## src/rtl/decode_fetch_queue.sv

```systemverilog
// Fetch-to-decode decoupling queue: a DEPTH-entry circular buffer feeding one
// registered decode slot, with same-cycle bypass, flush and pre-decoded register fields.
module decode_fetch_queue #(
    parameter int PC_WIDTH    = 32,
    parameter int INSTR_WIDTH = 32,
    parameter int PRED_WIDTH  = 1,
    parameter int DEPTH       = 4
) (
    input  logic                         clk,
    input  logic                         rst,
    input  logic                         flush,
    input  logic                         in_valid,
    output logic                         in_ready,
    input  logic [PC_WIDTH-1:0]          in_pc,
    input  logic [INSTR_WIDTH-1:0]       in_instr,
    input  logic [PRED_WIDTH-1:0]        in_pred,
    output logic                         out_valid,
    input  logic                         out_ready,
    output logic [PC_WIDTH-1:0]          out_pc,
    output logic [INSTR_WIDTH-1:0]       out_instr,
    output logic [PRED_WIDTH-1:0]        out_pred,
    output logic [4:0]                   out_rs1_addr,
    output logic [4:0]                   out_rs2_addr,
    output logic [4:0]                   out_rd_addr,
    output logic [$clog2(DEPTH+2)-1:0]   count
);

    localparam int PTR_W  = (DEPTH > 1) ? $clog2(DEPTH) : 1;
    localparam int QCNT_W = $clog2(DEPTH + 1);
    localparam int CNT_W  = $clog2(DEPTH + 2);
    localparam logic [QCNT_W-1:0] DEPTH_Q  = QCNT_W'(DEPTH);
    localparam logic [PTR_W-1:0]  LAST_PTR = PTR_W'(DEPTH - 1);

    logic [PC_WIDTH-1:0]    pc_mem_q    [DEPTH];
    logic [INSTR_WIDTH-1:0] instr_mem_q [DEPTH];
    logic [PRED_WIDTH-1:0]  pred_mem_q  [DEPTH];

    logic [PTR_W-1:0]       head_q, head_d;
    logic [PTR_W-1:0]       tail_q, tail_d;
    logic [QCNT_W-1:0]      qcount_q, qcount_d;
    logic                   out_valid_q, out_valid_d;
    logic [PC_WIDTH-1:0]    out_pc_q, out_pc_d;
    logic [INSTR_WIDTH-1:0] out_instr_q, out_instr_d;
    logic [PRED_WIDTH-1:0]  out_pred_q, out_pred_d;
    logic [CNT_W-1:0]       count_q, count_d;

    logic in_fire, out_fire, slot_load, q_empty, deq, bypass, enq;

    function automatic logic [PTR_W-1:0] ptr_next(input logic [PTR_W-1:0] p);
        return (p == LAST_PTR) ? '0 : p + PTR_W'(1);
    endfunction

    // Ready looks only at registered occupancy and flush, never at the decode side.
    assign in_ready  = (qcount_q < DEPTH_Q) & ~flush;
    assign in_fire   = in_valid & in_ready;
    assign out_fire  = out_valid_q & out_ready;
    assign slot_load = ~out_valid_q | out_fire;
    assign q_empty   = (qcount_q == '0);
    assign deq       = slot_load & ~q_empty;
    assign bypass    = slot_load & q_empty & in_fire;
    assign enq       = in_fire & ~bypass;

    always_comb begin
        head_d      = head_q;
        tail_d      = tail_q;
        qcount_d    = qcount_q;
        out_valid_d = out_valid_q;
        out_pc_d    = out_pc_q;
        out_instr_d = out_instr_q;
        out_pred_d  = out_pred_q;
        if (flush) begin
            head_d      = '0;
            tail_d      = '0;
            qcount_d    = '0;
            out_valid_d = 1'b0;
            out_pc_d    = '0;
            out_instr_d = '0;
            out_pred_d  = '0;
        end else begin
            if (slot_load) begin
                if (!q_empty) begin
                    out_valid_d = 1'b1;
                    out_pc_d    = pc_mem_q[head_q];
                    out_instr_d = instr_mem_q[head_q];
                    out_pred_d  = pred_mem_q[head_q];
                end else if (in_fire) begin
                    out_valid_d = 1'b1;
                    out_pc_d    = in_pc;
                    out_instr_d = in_instr;
                    out_pred_d  = in_pred;
                end else begin
                    out_valid_d = 1'b0;
                    out_pc_d    = '0;
                    out_instr_d = '0;
                    out_pred_d  = '0;
                end
            end
            if (enq) tail_d = ptr_next(tail_q);
            if (deq) head_d = ptr_next(head_q);
            case ({enq, deq})
                2'b10:   qcount_d = qcount_q + QCNT_W'(1);
                2'b01:   qcount_d = qcount_q - QCNT_W'(1);
                default: qcount_d = qcount_q;
            endcase
        end
        count_d = CNT_W'(qcount_d) + CNT_W'(out_valid_d);
    end

    always_ff @(posedge clk or posedge rst) begin
        if (rst) begin
            head_q      <= '0;
            tail_q      <= '0;
            qcount_q    <= '0;
            out_valid_q <= 1'b0;
            out_pc_q    <= '0;
            out_instr_q <= '0;
            out_pred_q  <= '0;
            count_q     <= '0;
        end else begin
            head_q      <= head_d;
            tail_q      <= tail_d;
            qcount_q    <= qcount_d;
            out_valid_q <= out_valid_d;
            out_pc_q    <= out_pc_d;
            out_instr_q <= out_instr_d;
            out_pred_q  <= out_pred_d;
            count_q     <= count_d;
        end
    end

    // Storage needs no reset: occupancy and pointers alone decide what is live.
    always_ff @(posedge clk) begin
        if (enq) begin
            pc_mem_q[tail_q]    <= in_pc;
            instr_mem_q[tail_q] <= in_instr;
            pred_mem_q[tail_q]  <= in_pred;
        end
    end

    assign out_valid    = out_valid_q;
    assign out_pc       = out_pc_q;
    assign out_instr    = out_instr_q;
    assign out_pred     = out_pred_q;
    assign out_rs1_addr = out_instr_q[19:15];
    assign out_rs2_addr = out_instr_q[24:20];
    assign out_rd_addr  = out_instr_q[11:7];
    assign count        = count_q;

endmodule

```

## config.mk

```make
export PLATFORM = asap7
export DESIGN_NAME = decode_fetch_queue
export DESIGN_NICKNAME = d
export VERILOG_FILES = /design/src/rtl/decode_fetch_queue.sv
export SDC_FILE = /design/constraint.sdc
export NUM_CORES = 1
export LEC_CHECK = 0
export BUFFER_PORTS_ARGS = -buffer_cell BUFx2_ASAP7_75t_R
export CAP_MARGIN = 40
export CORE_ASPECT_RATIO = 0.7
export CORE_MARGIN = 1
export CORE_UTILIZATION = 50
export CORNER = BC
export DETAILED_ROUTE_END_ITERATION = 10
export PLACE_DENSITY = 0.75
export SLEW_MARGIN = 30
export SYNTH_ARGS = -nofsm -noshare
export SYNTH_HDL_FRONTEND = slang
export SYNTH_SLANG_ARGS = --single-unit
```

## constraint.sdc

```tcl
# times in ps, capacitances in fF
create_clock -name clk -period 308 [get_ports clk]
set_input_delay 30.8 -clock clk [delete_from_list [all_inputs] [get_ports clk]]
set_output_delay 30.8 -clock clk [all_outputs]
set_load 5 [all_outputs]
```

After elaboration in Yosys (flattened, before gate mapping)
Memories as Yosys holds them, arrays and structs flattened. Cells that the tools add are included.

Output and inout port bits: 85. Bits in writable memories: 260. Memories: 3. Word-level logic and storage cells: 63. Bits in registers: 76.

Memories: instr_mem_q (words 4, width 32, rd ports 1, clocked after memory_dff 0, wr ports 1, line 35) `logic [INSTR_WIDTH-1:0] instr_mem_q [DEPTH];`; pc_mem_q (words 4, width 32, rd ports 1, clocked after memory_dff 0, wr ports 1, line 34) `logic [PC_WIDTH-1:0] pc_mem_q [DEPTH];`; pred_mem_q (words 4, width 1, rd ports 1, clocked after memory_dff 0, wr ports 1, line 36) `logic [PRED_WIDTH-1:0] pred_mem_q [DEPTH];`.

Reduce and logical (&&, ||, !) cells: 4. Bitwise gates (word level): 12. Order comparisons: 1. Equal/unequal tests: 4. Muxes and demuxes: 26. Add/subtract/negate cells: 5.

Operators with widths (number): $mux 32 (8); $mux 2 (6); $mux 1 (10); $and 1x1->1 (7); $eq 2x2->1 const B (3); $pmux 3 s2 (1); $reduce_bool 2->1 (3); $add 2x1->2 const B (2); $not 1->1 (4); $add 3x1->3 (1); $add 3x1->3 const B (1); $logic_not 3->1 (1); $lt 3x3->1 const B (1); $mux 3 (1); $sub 3x1->3 const B (1); $eq 2x1->1 const B (1); $or 1x1->1 (1).

Depth between registers and ports, before layout
Gate-level depths: netlist (run 1).

Depth after elaboration: 10. Gate-level depth with buffers: 9.

Least setup slack after synthesis (run 1)
OpenSTA, ideal clock, no wires.

Kind: register to register. Start: reg qcount_q[1]. End: mem instr_mem_q[3][0]. Setup time: 15.0 ps. Buffers on the path: 3. Setup slack: 66.9 ps. Clock period less this slack: 241.1 ps. Cell stages (with the launch flop): 9. Arrival: 226.0 ps. Cell sequence: DFFASRHQNx1 OA211x2 OR4x2 OR3x1 BUFx3 BUFx12f BUFx12f NAND2x1 OA21x2.

Cells in the longest elaborated chain, start to end: 8.

Ends and longest elaborated chain: start: declaration (line 40) `logic [QCNT_W-1:0] qcount_q, qcount_d;`; start signal: assignment (line 122) `qcount_q <= qcount_d;`; $lt 3x3->1 (line 54) `assign in_ready = (qcount_q < DEPTH_Q) & ~flush;`; $and 1x1->1 (line 54); $and 1x1->1 (line 55) `assign in_fire = in_valid & in_ready;`; $and 1x1->1 (line 60) `assign bypass = slot_load & q_empty & in_fire;`; $not 1->1 (line 61) `assign enq = in_fire & ~bypass;`; $and 1x1->1 (*) (line 61); $mux 1 (*) (line 133) `if (enq) begin`; $mux 1 (implied by the code) (*) (line 135) `instr_mem_q[tail_q] <= in_instr;`; end: declaration (line 35).

Mark *: on every way between the ends. The rest lies on a longest branch, timed or not.

Final worst setup path (run 1)
Start: reg out_valid_q (netlist: out_valid). End: mem pc_mem_q[2][22].

Cells in the longest elaborated chain, start to end: 8.

Ends and longest elaborated chain: start: declaration (line 41) `logic out_valid_q, out_valid_d;`; start signal: assignment (line 123) `out_valid_q <= out_valid_d;`; $and 1x1->1 / $not 1->1 (equally long branches) (line 56, 57); $or 1x1->1 (*) (line 57) `assign slot_load = ~out_valid_q | out_fire;`; $and 1x1->1 (*) (2 in series) (line 60); $not 1->1 (*) (line 61); $and 1x1->1 (*) (line 61); $mux 1 (*) (line 133); $mux 1 (implied by the code) (*) (line 134) `pc_mem_q[tail_q] <= in_pc;`; end: declaration (line 34).

Marked as above.

==> results by stage, run 1 <==
Status:
- The flow ran to the end, and the final reports show no timing, DRC or antenna violations.

Synthesis:
- The post-synthesis register bit count is 336.
- The distinct cell type count after synthesis is 27.
- The per-instance average area after synthesis is 0.136 um2.
- Sequential elements use 46.1% of the synthesized area.
- Counting every instance in the synthesized netlist gives 1663.
- In this run the cell area of the synthesized design comes to 227 um2.
- The number of warnings issued by yosys is 1.

Run:
- The max-cap check violation count is 0.

Critical path:
- Together, buffers and inverters on the worst path number 1.
- The kind of end point of the critical path is a register.
- The critical path in this run is classified as register to register.
- For this design, the slowest cell found on the critical path is OR3x4_ASAP7_75t_R.
- The critical path startpoint category is a register.
- Data on the critical path is required at its endpoint by 364 ps.
- Grouping stages by cell kind, the critical path spends the most delay in simple AND/OR/NAND/NOR gates.
- In this run the worst path has a maximum fanout of 28.
- The delay of the slowest cell on the worst path is 55 ps.
- For the worst setup path, the data arrival time is 326 ps.
- Traced cell by cell, the critical path runs through OA211x2, OR4x2, OR3x4, BUFx6f, NAND2x1, OA21x2.

STA:
- The transition time at the pin with the least slew margin is 173 ps.
- The final critical-path required period is 270 ps.
- The final setup skew is 5.97 ps.
- The worst slew slack as a fraction of its limit is 46.0%.
- The maximum operating frequency is 3710 MHz.
- Adding up every negative setup slack in the final design gives 0 ps.
- Setup violations remaining at the end of the flow were counted as 0.
- The number of slew-limit violations in the final report came to 0.
- The final count of hold timing violations was 0.
- Setup repair after global routing left no endpoint under its margin.
- The ratio of final minimum period to clock period is 87.6%.
- The worst-case hold slack is 0.849 ps.

Placed design:
- Once detailed placement completed, the half-perimeter wirelength came to 2770 um.
- The congestion estimate from routability-driven global placement came to 0.549.
- The count of port buffers added during placement is 154.

Clocking:
- Buffers added to address setup during post-CTS repair amount to 0.
- The CTS sink count is 336.
- In this run the number of H-tree levels came out at 1.
- In this run, CTS created clock tree buffers numbering 18.
- At the later pin of the worst-skew pair, clock insertion delay measures 67 ps.
- CTS placed an instance of BUFx8_ASAP7_75t_R at the clock tree root.
- The number of gates given a new drive strength after cts is 0.
- The CTS tree is done.
- The longest clock path from root to sink contains 3 buffers.
- Hold repair after CTS inserted 152 buffers.
- After clock tree synthesis, the clock-pin slew on the worst setup and hold paths is 18 ps.

Cells and area:
- Leaving out fill and tap cells, the most frequent cells in the layout are NAND2x1_ASAP7_75t_R, BUFx2_ASAP7_75t_R, OA21x2_ASAP7_75t_R.
- The final core utilization is 57.5%.
- The layout-stage area growth over the synthesis result is 12.8%.
- The library cell used most frequently in the layout, excluding fill and tap cells, is NAND2x1_ASAP7_75t_R.
- The share of cells above drive strength 1 is 40.9%.
- The net total in the final layout is 2029.
- The number of antenna cells inserted is 0.

Pwr:
- The largest voltage drop on the vdd net is 5690 uV.
- The switching part of the total power is 25.9%.
- The power density over the cells is 15700 nW/um2.
- The sequential fraction of design power is 48.0%.
- The reported leakage power is 159 nW.
- The internal power component is 2.98 mW.
- The combinational share of power is 19.8%.
- The share of total power dissipated in the clock network is 32.2%.
- The reported net switching power is 1.04 mW.

Die:
- The boundary pin count is 155.
- The starting density of the core is 50.9%.
- The number of placement rows is 65.
- The die covers 544 um2.
- The die is 27.5 um wide.
- Measured along the y axis, the die boundary spans 19.8 um.
- The area of the core region is 445 um2.

Route:
- The average wire per standard cell is 2.15 um.
- For this block, the initial DRC count from the detailed router was 306.
- The pre-antenna-repair detailed-routing pass consisted of 6 iterations.
- The detailed-routed wire length on M4 is 461 um.
- The routed wire length on M3 is 2070 um.
- The count of antenna-violating nets left after detailed routing is 0.
- The total detailed-routing wirelength is 4580 um.
- The detailed router put a total of 1910 um of wire on M2.
- Across all layers, the routed design uses 15800 vias.
- The per-cell via count in the routed design is 7.38.
- In the routed design, unresolved DRC markers number 0.

Global routing:
- The first global-routing pass estimated 7280 um of wire.
- The global routing usage summed across all routing layers is 9.98%.
- The number of global-route vias before repair is 14500.
- The total global routing overflow is 0.
- The pin count of the biggest net entering global routing is 78.

Hold path:
- The path class of the tightest hold or removal check is input port to register.
area by class of cell:
class	count	area, um2
sequential	336	105
clock inverter	2	0.190
tie	76	3.32
clock buffer	30	7.83
fill	2282	190
inverter	153	6.74
tap	163	4.75
multi-input combinational	1027	101
timing repair buffer	347	27.1
cells in the mapped netlist:
cell	instances	area, um2
BUFx6f_ASAP7_75t_R	3	0.437
OA211x2_ASAP7_75t_R	79	9.21
TIEHIx1_ASAP7_75t_R	1	0.0437
NOR2x1_ASAP7_75t_R	6	0.525
NAND2x1_ASAP7_75t_R	394	34.5
OAI21x1_ASAP7_75t_R	1	0.117
BUFx2_ASAP7_75t_R	99	7.22
DFFASRHQNx1_ASAP7_75t_R	76	28.8
INVx1_ASAP7_75t_R	153	6.69
OR4x1_ASAP7_75t_R	2	0.204
AND2x2_ASAP7_75t_R	7	0.612
DFFHQNx1_ASAP7_75t_R	260	75.8
OA222x2_ASAP7_75t_R	1	0.175
AOI21x1_ASAP7_75t_R	1	0.117
AO22x1_ASAP7_75t_R	65	8.53
OR2x2_ASAP7_75t_R	56	4.90
OR4x2_ASAP7_75t_R	1	0.117
XOR2x2_ASAP7_75t_R	1	0.160
AO21x1_ASAP7_75t_R	66	5.77
OA21x2_ASAP7_75t_R	273	27.9
MAJx2_ASAP7_75t_R	1	0.131
BUFx3_ASAP7_75t_R	28	2.45
OR3x1_ASAP7_75t_R	9	0.787
AO32x1_ASAP7_75t_R	55	6.42
AND3x1_ASAP7_75t_R	6	0.525
BUFx12f_ASAP7_75t_R	16	4.20
XNOR2x2_ASAP7_75t_R	3	0.481
per-stage QoR:
step           instance area (um2)  total power [mW]  worst slack (ps)  instances
6_report                       256              4.02              38.1       2134
5_1_grt                        256              4.11              35.9       2134
4_1_cts                        255              4.03              46.5       2128
3_5_place_dp                   236              2.72              44.2       1944
3_3_place_gp                   236              2.71              43.1       1944
2_1_floorplan                  230              2.61              66.9       1738
metal layers:
layer  part of all wire [%]  track usage [%]
M6                        0                0
M2                       42             25.9
M3                       45             19.0
M7                        0                0
M5                      3.0             1.59
M4                       10             2.31
state kept, by name, indices dropped and copies added (netlist names):
register and flops:
out_pred 1, instr_mem_q 128, qcount_q 3, out_instr 32, head_q 2, pred_mem_q 4
count 3, tail_q 2, out_pc 32, pc_mem_q 128, out_valid 1
cell families (layout without fill, tap and decap cells):
group,count (synthesis),after routing,share of synthesized area (%)
xor gates and xnor gates,4,4,0.283
buffers and inverters,299,532,9.26
AOI/OAI and AO/OA,541,541,25.7
and+or+nand+nor,481,481,18.6
adders and majority gates,1,1,0.0579
DFF,336,336,46.1
other,1,76,0.0193
power groups by stage:
stage	Clock, mW	Combinational (mW)	Sequential [mW]
2_1_floorplan	0	0.648	1.97
3_3_place_gp	0	0.735	1.98
3_5_place_dp	0	0.742	1.98
4_1_cts	1.31	0.790	1.93
5_1_grt	1.35	0.830	1.94
6_report	1.29	0.794	1.93
tightest hold or removal path: cells and delay by family:
kind	cells	cell delay (ps)
AO/OA/AOI/OAI	2	28
buffers and inverters	2	23
final timing paths:
kind / slack, ps / start / endpoint / cells after the start
setup / recovery: 38 / out_valid / pc_mem_q[2][22] / 6
hold / removal: 0.8 / in_pc[11] / out_pc[11] / 4
setup reg to reg: 38 / out_valid / pc_mem_q[2][22] / 6
hold reg to reg: 44 / instr_mem_q[1][14] / instr_mem_q[1][14] / 2
max in group asynchronous: 230 / rst / qcount_q[1] / 5
min in group asynchronous: 4 / rst / out_instr[13] / 4
Power figures use the tool's default switching activity.
==> inputs of run 2 (changes only) <==
--- a/config.mk
+++ b/config.mk
@@ -13,4 +13,5 @@
 export CORNER = BC
 export DETAILED_ROUTE_END_ITERATION = 10
+export HOLD_SLACK_MARGIN = 3.0
 export PLACE_DENSITY = 0.75
 export SLEW_MARGIN = 30
==> constraint.sdc (replaced) <==
# times in ps, capacitances in fF
create_clock -name clk -period 308 [get_ports clk]
set_input_delay 30.8 -clock clk [delete_from_list [all_inputs] [get_ports clk]]
set_output_delay 30.8 -clock clk [all_outputs]
set_load 2 [all_outputs]
==> run 2 against run 1 <==
Compared with the run above:
- combinational power fell by 2%
- fmax rose by 0.55%
- sequential power barely moved
- count of clock-buffer cells in the layout did not move
- clock skew rose by 0.10 ps
- largest cell class unchanged
==> results by stage, run 2 (synthesis gave the netlist of run 1 again) <==
Status:
- The run finished with clean final reports.

Clocking:
- The clock latency on the worst-skew pair is 67 ps (about the same).
- The maximum clock insertion buffer count is 3 (unchanged).
- The number of clock buffers inserted by TritonCTS is 18 (unchanged).
- The buffers inserted during post-CTS setup optimization is 0 (unchanged).
- The tree is rooted in a BUFx8_ASAP7_75t_R.
- The CTS sink count is 336 (unchanged).
- The H-tree level count came to 1 (unchanged).
- The clock-pin transition on the worst setup and hold timing paths is 16 ps (about the same).
- The CTS tree is done.

Pwr:
- The power density over the cells is 15500 nW/um2 (-1.2%).
- The reported net switching power came to 1.02 mW (-2.0%).
- The combinational share of power was 19.5% (-0.3 points).
- The internal power component is 2.98 mW (+0.17%).
- The reported leakage power is 161 nW (+0.80%).
- The clock power share came to 32.3% (about the same).
- The sequential fraction of design power is 48.2% (+0.2 points).
- The switching part of the total power is 25.5% (-0.42 points).
- The largest voltage drop on the vdd net is 5680 uV (-0.21%).

Global routing:
- The number of global-route vias before repair is 14700 (+1.1%).
- The wire length of the first global-routing pass is 7350 um (+0.92%).
- The global routing usage summed across all routing layers is 10.1% (+0.091 points).
- The pin count of the biggest net entering global routing is 78 (unchanged).
- The total global routing overflow is 0 (unchanged).

Route:
- The number of iterations in the first detailed-routing pass is 4 (-2).
- The count of antenna-violating nets left after detailed routing is 0 (unchanged).
- The average wire per standard cell is 2.13 um (-0.65%).
- The per-cell via count in the routed design is 7.33 (-0.71%).
- The total detailed-routing wirelength was 4610 um (+0.70%).
- The number of vias in the routed layout was 15900 (+0.63%).
- The DRC violation total after the first TritonRoute iteration is 334 (+9.2%).
- The post-detailed-route DRC marker count is 0 (unchanged).

Placed design:
- The count of port buffers added during placement came to 154 (unchanged).
- The pre-CTS setup slack is 44.2 ps (unchanged).
- The detailed-placement wirelength estimate was 2770 um (unchanged).
- The placer congestion estimate was 0.549 (unchanged).

STA:
- The setup slack of the critical path after layout is 39.6 ps (+1.49 ps).
- The final setup skew is 6.07 ps (+0.0999 ps).
- The post-route setup TNS was 0 ps (unchanged).
- The number of slew-limit violations in the final report came to 0 (unchanged).
- The final critical-path required period is 268 ps (-1.49 ps).
- The final count of hold timing violations came to 0 (unchanged).
- The ratio of final minimum period to clock period was 87.1% (-0.48 points).
- The worst-case hold slack is 3.44 ps (+2.59 ps).
- The transition time at the pin with the least slew margin is 171 ps (-1.88 ps).
- The number of setup violations in the final report was 0 (unchanged).
- Setup repair after global routing left no endpoint under its margin.
- The maximum operating frequency is 3730 MHz (+0.55%).
- The worst slew slack as a fraction of its limit is 46.6% (+0.59 points).

Critical path:
- The critical path class is register to register.
- The largest fanout on the critical path is 28 (unchanged).
- STA classifies the critical path endpoint as a register.
- The data arrival time of the worst path is 324 ps (about the same).
- The required time at the endpoint of the critical path is 364 ps (about the same).
- The worst setup path is launched from a register.
- The launch instance of the worst register-to-register path is out_valid.
- The number of cells on the worst reg-to-reg path is 6 (unchanged).
- The startpoint of the worst setup timing path is out_valid.
- The worst setup slack for register-to-register paths is 40 ps (about the same).
- In this run the critical register-to-register path is captured at pc_mem_q[2][22].

Cells and area:
- The share of cells above drive strength 1 was 41.8% (+0.86 points).
- The number of antenna cells inserted is 0 (unchanged).
- The largest registers in the layout are instr_mem_q: 128 flops, pc_mem_q: 128 flops.
- The count of fill cells added during filler insertion came to 2254 (-1.2%).
- The layout-stage area growth over the synthesis result is 13.8%.
- Leaving out fill and tap cells, the most frequent cell in the layout is NAND2x1_ASAP7_75t_R.
- The net total in the final layout is 2058 (+1.4%).
- The library cells used most frequently in the layout, excluding fill and tap cells, are NAND2x1_ASAP7_75t_R, BUFx2_ASAP7_75t_R, OA21x2_ASAP7_75t_R.

Die:
- The boundary pin count came to 155 (unchanged).
- The starting density of the core is 50.9% (unchanged).
- The total die area is 544 um2 (unchanged).
- The die extent in y is 19.8 um (unchanged).
- The area of the core region is 445 um2 (unchanged).
- The number of placement rows was 65 (unchanged).
- The die extent in x was 27.5 um (unchanged).

Hold path:
- The path class of the tightest hold or removal check is input port to asynchronous set/reset pin.

Run:
- The max-cap check violation count is 0 (unchanged).
run 2: cell type report:
type                       instances  area, um2  area share, %
tie                               76       3.32           1.29
clock inverter                     2      0.190         0.0735
inverter                         153       6.74           2.61
multi-input combinational       1027        101           39.3
timing repair buffer             376       29.3           11.3
clock buffer                      30       7.83           3.03
tap                              163       4.75           1.84
sequential                       336        105           40.6
run 2: layer usage:
metal / routed length, um / track usage (%) / up-vias / share of wire (%)
M3: 2100 / 19.4 / 928 / 46
M5: 127 / 1.49 / 0 / 2.8
M1: - / - / 6093 / -
M6: 0 / 0 / 0 / 0
M4: 482 / 2.29 / 132 / 10
M2: 1900 / 26.0 / 8705 / 41
M7: 0 / 0 / - / 0
run 2: worst max path at each step:
stage / slack (ps) / cells past startpoint / end
3_3_place_gp: 43 / 6 / instr_mem_q[3][23]
6_report: 40 / 6 / pc_mem_q[2][22]
5_1_grt: 36 / 6 / instr_mem_q[1][20]
3_5_place_dp: 44 / 6 / instr_mem_q[3][21]
4_1_cts: 46 / 6 / instr_mem_q[3][27]
2_1_floorplan: 67 / 8 / instr_mem_q[3][0]
run 2: power by group through the flow:
| stage | Sequential (mW) | Combinational [mW] | Clock (mW) |
|---|---|---|---|
| CTS | 1.93 | 0.776 | 1.31 |
| floorplan | 1.97 | 0.625 | 0 |
| detailed placement | 1.98 | 0.719 | 0 |
| global placement | 1.98 | 0.712 | 0 |
| global route | 1.94 | 0.815 | 1.35 |
| finish | 1.93 | 0.779 | 1.29 |
run 2: what timing repair did:
item / CTS / global route
gates resized for setup: 0 / 0
endpoints found under the hold margin: 356 / 1
hold buffers: 186 / 1
run 2: stage by stage:
stage	instances	power [mW]	area [um2]	utilization, %
after floorplan	1738	2.59	230	-
after global placement	1944	2.69	236	53.1
after detailed placement	1944	2.70	236	53.1
after CTS	2162	4.01	258	57.9
after global routing	2163	4.10	258	57.9
final	2163	4.00	258	57.9
run 2: critical path, stage by stage, from the launching register on:
cell	delay, ps
DFFASRHQNx1_ASAP7_75t_R	52
OA211x2_ASAP7_75t_R	29
OR4x2_ASAP7_75t_R	40
OR3x4_ASAP7_75t_R	55
BUFx6f_ASAP7_75t_R	27
NAND2x1_ASAP7_75t_R	15
OA21x2_ASAP7_75t_R	17
==> inputs of run 3 (changes only) <==
--- a/config.mk
+++ b/config.mk
@@ -15,4 +15,5 @@
 export HOLD_SLACK_MARGIN = 3.0
 export PLACE_DENSITY = 0.75
+export REMOVE_ABC_BUFFERS = 1
 export SLEW_MARGIN = 30
 export SYNTH_ARGS = -nofsm -noshare
==> constraint.sdc (replaced) <==
# times in ps, capacitances in fF
create_clock -name clk -period 308 [get_ports clk]
set_input_delay 30.8 -clock clk [delete_from_list [all_inputs] [get_ports clk]]
set_output_delay 30.8 -clock clk [all_outputs]
set_load 0.5 [all_outputs]
==> run 3 against run 2 <==
Compared with the run above:
- cell count rose by 0.23%
- count of clock-buffer cells in the layout fell by 2
- critical path depth did not move
- clock power fell by 10%
- register-to-register slack got worse by 18 ps
- global-route usage fell by 0.22 points
- total power fell by 3.6%
- critical endpoint is now pc_mem_q[3][29]
- fmax fell by 6.3%
==> results by stage, run 3 (synthesis gave the netlist of run 1 again) <==
Critical path:
- The setup path with the least slack is of type register to register.
- In this run the critical register-to-register path is captured at pc_mem_q[3][29].
- The worst setup slack for register-to-register paths was 22 ps (-18 ps).
- The critical path goes through OA211x2, OR4x2, OR3x4, BUFx6f, NAND2x1, OA21x2.
- STA classifies the critical path startpoint as a register.
- The buffers plus inverters on the worst setup path was 1 (unchanged).
- The master of the slowest instance on the critical path is DFFASRHQNx1_ASAP7_75t_R.
- The data arrival time of the worst path is 342 ps (+18 ps).
- The number of cells on the worst reg-to-reg path is 6 (unchanged).
- The required time at the endpoint of the critical path came to 364 ps (about the same).
- The startpoint of the worst setup timing path is qcount_q[0].
- The family with the most delay on the worst path is simple AND/OR/NAND/NOR gates.
- The critical path endpoint is pc_mem_q[3][29].
- STA classifies the critical path endpoint as a register.
- The largest fanout on the critical path is 34 (+21%).
- The path length in cells of the critical path was 6 (unchanged).
- The delay of the slowest cell on the worst path was 56 ps (about the same).
- In this run the critical register-to-register path is launched from qcount_q[0].

STA:
- The worst slew slack as a fraction of its limit is 28.5% (-18 points).
- The number of slew-limit violations in the final report is 0 (unchanged).
- The post-route setup TNS was 0 ps (unchanged).
- The maximum operating frequency is 3490 MHz (-6.3%).
- The final critical-path required period came to 286 ps (+18.0 ps).
- Setup repair after global routing left no endpoint under its margin.
- The final setup skew is 7.12 ps (+1.05 ps).
- The worst-case hold slack is 6.39 ps (+2.94 ps).
- The number of setup violations in the final report is 0 (unchanged).
- The final count of hold timing violations came to 0 (unchanged).
- The setup slack of the critical path after layout is 21.6 ps (-18.0 ps).
- The ratio of final minimum period to clock period is 93.0% (+5.8 points).
- The transition time at the pin with the least slew margin is 229 ps (+57.9 ps).

Cells and area:
- The layout-stage area growth over the synthesis result is 13.5%.
- The final core utilization is 57.8% (-0.12 points).
- The share of cells above drive strength 1 is 41.9% (+0.095 points).
- The library cell used most frequently in the layout, excluding fill and tap cells, is NAND2x1_ASAP7_75t_R.
- The count of fill cells added during filler insertion is 2173 (-3.6%).
- The net total in the final layout is 2063 (+0.24%).
- The largest registers in the layout are instr_mem_q: 128 flops, pc_mem_q: 128 flops.
- The number of antenna cells inserted was 0 (unchanged).
- The top cell types in the final layout, fill and taps aside, are NAND2x1_ASAP7_75t_R, BUFx2_ASAP7_75t_R, OA21x2_ASAP7_75t_R.

Clocking:
- The number of clock buffers inserted by TritonCTS is 18 (unchanged).
- The CTS sink count is 336 (unchanged).
- The clock tree root driver cell is BUFx8_ASAP7_75t_R.
- The clock-pin transition on the worst setup and hold timing paths was 15 ps (about the same).
- The buffers inserted during post-CTS setup optimization was 0 (unchanged).
- The clock latency on the worst-skew pair is 68 ps (+2 ps).
- The maximum clock insertion buffer count came to 3 (unchanged).
- The H-tree level count came to 1 (unchanged).
- The CTS tree is done.

Pwr:
- The reported net switching power is 996 uW (-2.2%).
- The power density over the cells is 15000 nW/um2 (-3.4%).
- The largest voltage drop on the vdd net came to 5680 uV (+0.13%).
- The clock power share is 30.1% (-2.2 points).
- The reported leakage power was 160 nW (-0.41%).
- The combinational share of power is 19.9% (+0.4 points).
- The sequential fraction of design power is 50.1% (+1.9 points).
- The switching part of the total power came to 25.8% (+0.37 points).
- The internal power component is 2.86 mW (-4.1%).

Die:
- The boundary pin count is 155 (unchanged).
- The area of the core region is 445 um2 (unchanged).
- The starting density of the core is 50.9% (unchanged).
- The die extent in x came to 27.5 um (unchanged).
- The total die area is 544 um2 (unchanged).
- The number of placement rows came to 65 (unchanged).
- The die extent in y was 19.8 um (unchanged).

Placed design:
- The count of port buffers added during placement is 154 (unchanged).
- The placer congestion estimate was 0.550 (+0.26%).
- The detailed-placement wirelength estimate was 2690 um (-2.7%).
- The pre-CTS setup slack was 33.1 ps (-11.0 ps).

Route:
- The average wire per standard cell was 2.07 um (-2.7%).
- The number of vias in the routed layout was 15600 (-1.5%).
- The DRC violation total after the first TritonRoute iteration came to 278 (-17%).
- The post-detailed-route DRC marker count is 0 (unchanged).
- The number of iterations in the first detailed-routing pass was 4 (unchanged).
- The count of antenna-violating nets left after detailed routing came to 0 (unchanged).
- The total detailed-routing wirelength is 4490 um (-2.5%).
- The per-cell via count in the routed design came to 7.20 (-1.8%).

Global routing:
- The wire length of the first global-routing pass came to 7200 um (-2.0%).
- The total global routing overflow is 0 (unchanged).
- The pin count of the biggest net entering global routing is 123 (+58%).
- The number of global-route vias before repair is 14400 (-1.5%).
- The global routing usage summed across all routing layers is 9.85% (-0.22 points).

Status:
- The run finished with clean final reports.

Run:
- The max-cap check violation count was 0 (unchanged).

Hold path:
- The type of the most critical hold path is input port to register.
- The worst hold path passes through 4 cells.
==> run 3: cell types whose count changed in the layout (fill, tap and decap cells not counted), sizes merged <==
cell	change
INV	+2
BUF	+3
==> run 3: metal layers <==
metal	wire (um)	global-route usage (%)
M2	1890	25.1
M6	0	0
M4	397	1.92
M3	2070	19.3
M7	0	0
M5	134	1.69
==> run 3: per-stage QoR <==
stage / cell area, um2 / power, mW / instances
floorplan: 216 / 2.59 / 1592
global placement: 236 / 2.68 / 1942
detailed placement: 236 / 2.68 / 1942
CTS: 257 / 3.87 / 2160
global route: 257 / 3.96 / 2168
finish: 257 / 3.86 / 2168
==> run 3: worst min-delay path by stage <==
| stage | start | endpoint |
|---|---|---|
| floorplan | flush | qcount_q[2] |
| global placement | pc_mem_q[1][7] | pc_mem_q[1][7] |
| detailed placement | pc_mem_q[1][23] | pc_mem_q[1][23] |
| CTS | in_pc[10] | out_pc[10] |
| global route | out_ready | out_valid |
| finish | in_pc[30] | out_pc[30] |
==> run 3: worst min-delay path, cell delays in order <==
cell,delay (ps)
BUFx2_ASAP7_75t_R,10
BUFx2_ASAP7_75t_R,14
AO32x1_ASAP7_75t_R,16
AO22x1_ASAP7_75t_R,15
==> run 3: repair_timing <==
action                                  CTS  global route
hold endpoints to repair                355            10
endpoints found under the setup margin    0             0
gates resized for setup                   0             0
hold buffers                            186             8
==> run 3: power groups by stage <==
stage	registers [mW]	logic, mW	clock network (mW)
6_report	1.93	0.766	1.16
5_1_grt	1.94	0.805	1.21
4_1_cts	1.93	0.764	1.17
3_5_place_dp	1.98	0.707	0
3_3_place_gp	1.98	0.699	0
2_1_floorplan	1.97	0.618	0
==> run 3: area by class of cell <==
cell class | count | area [um2] | area share, %
Sequential cell | 336 | 105 | 40.6
Multi-Input combinational cell | 1027 | 101 | 39.3
Timing Repair Buffer | 381 | 29.8 | 11.6
Inverter | 153 | 6.74 | 2.62
Clock buffer | 28 | 6.62 | 2.57
Tap cell | 163 | 4.75 | 1.85
Tie cell | 76 | 3.32 | 1.29
Clock inverter | 4 | 0.277 | 0.108
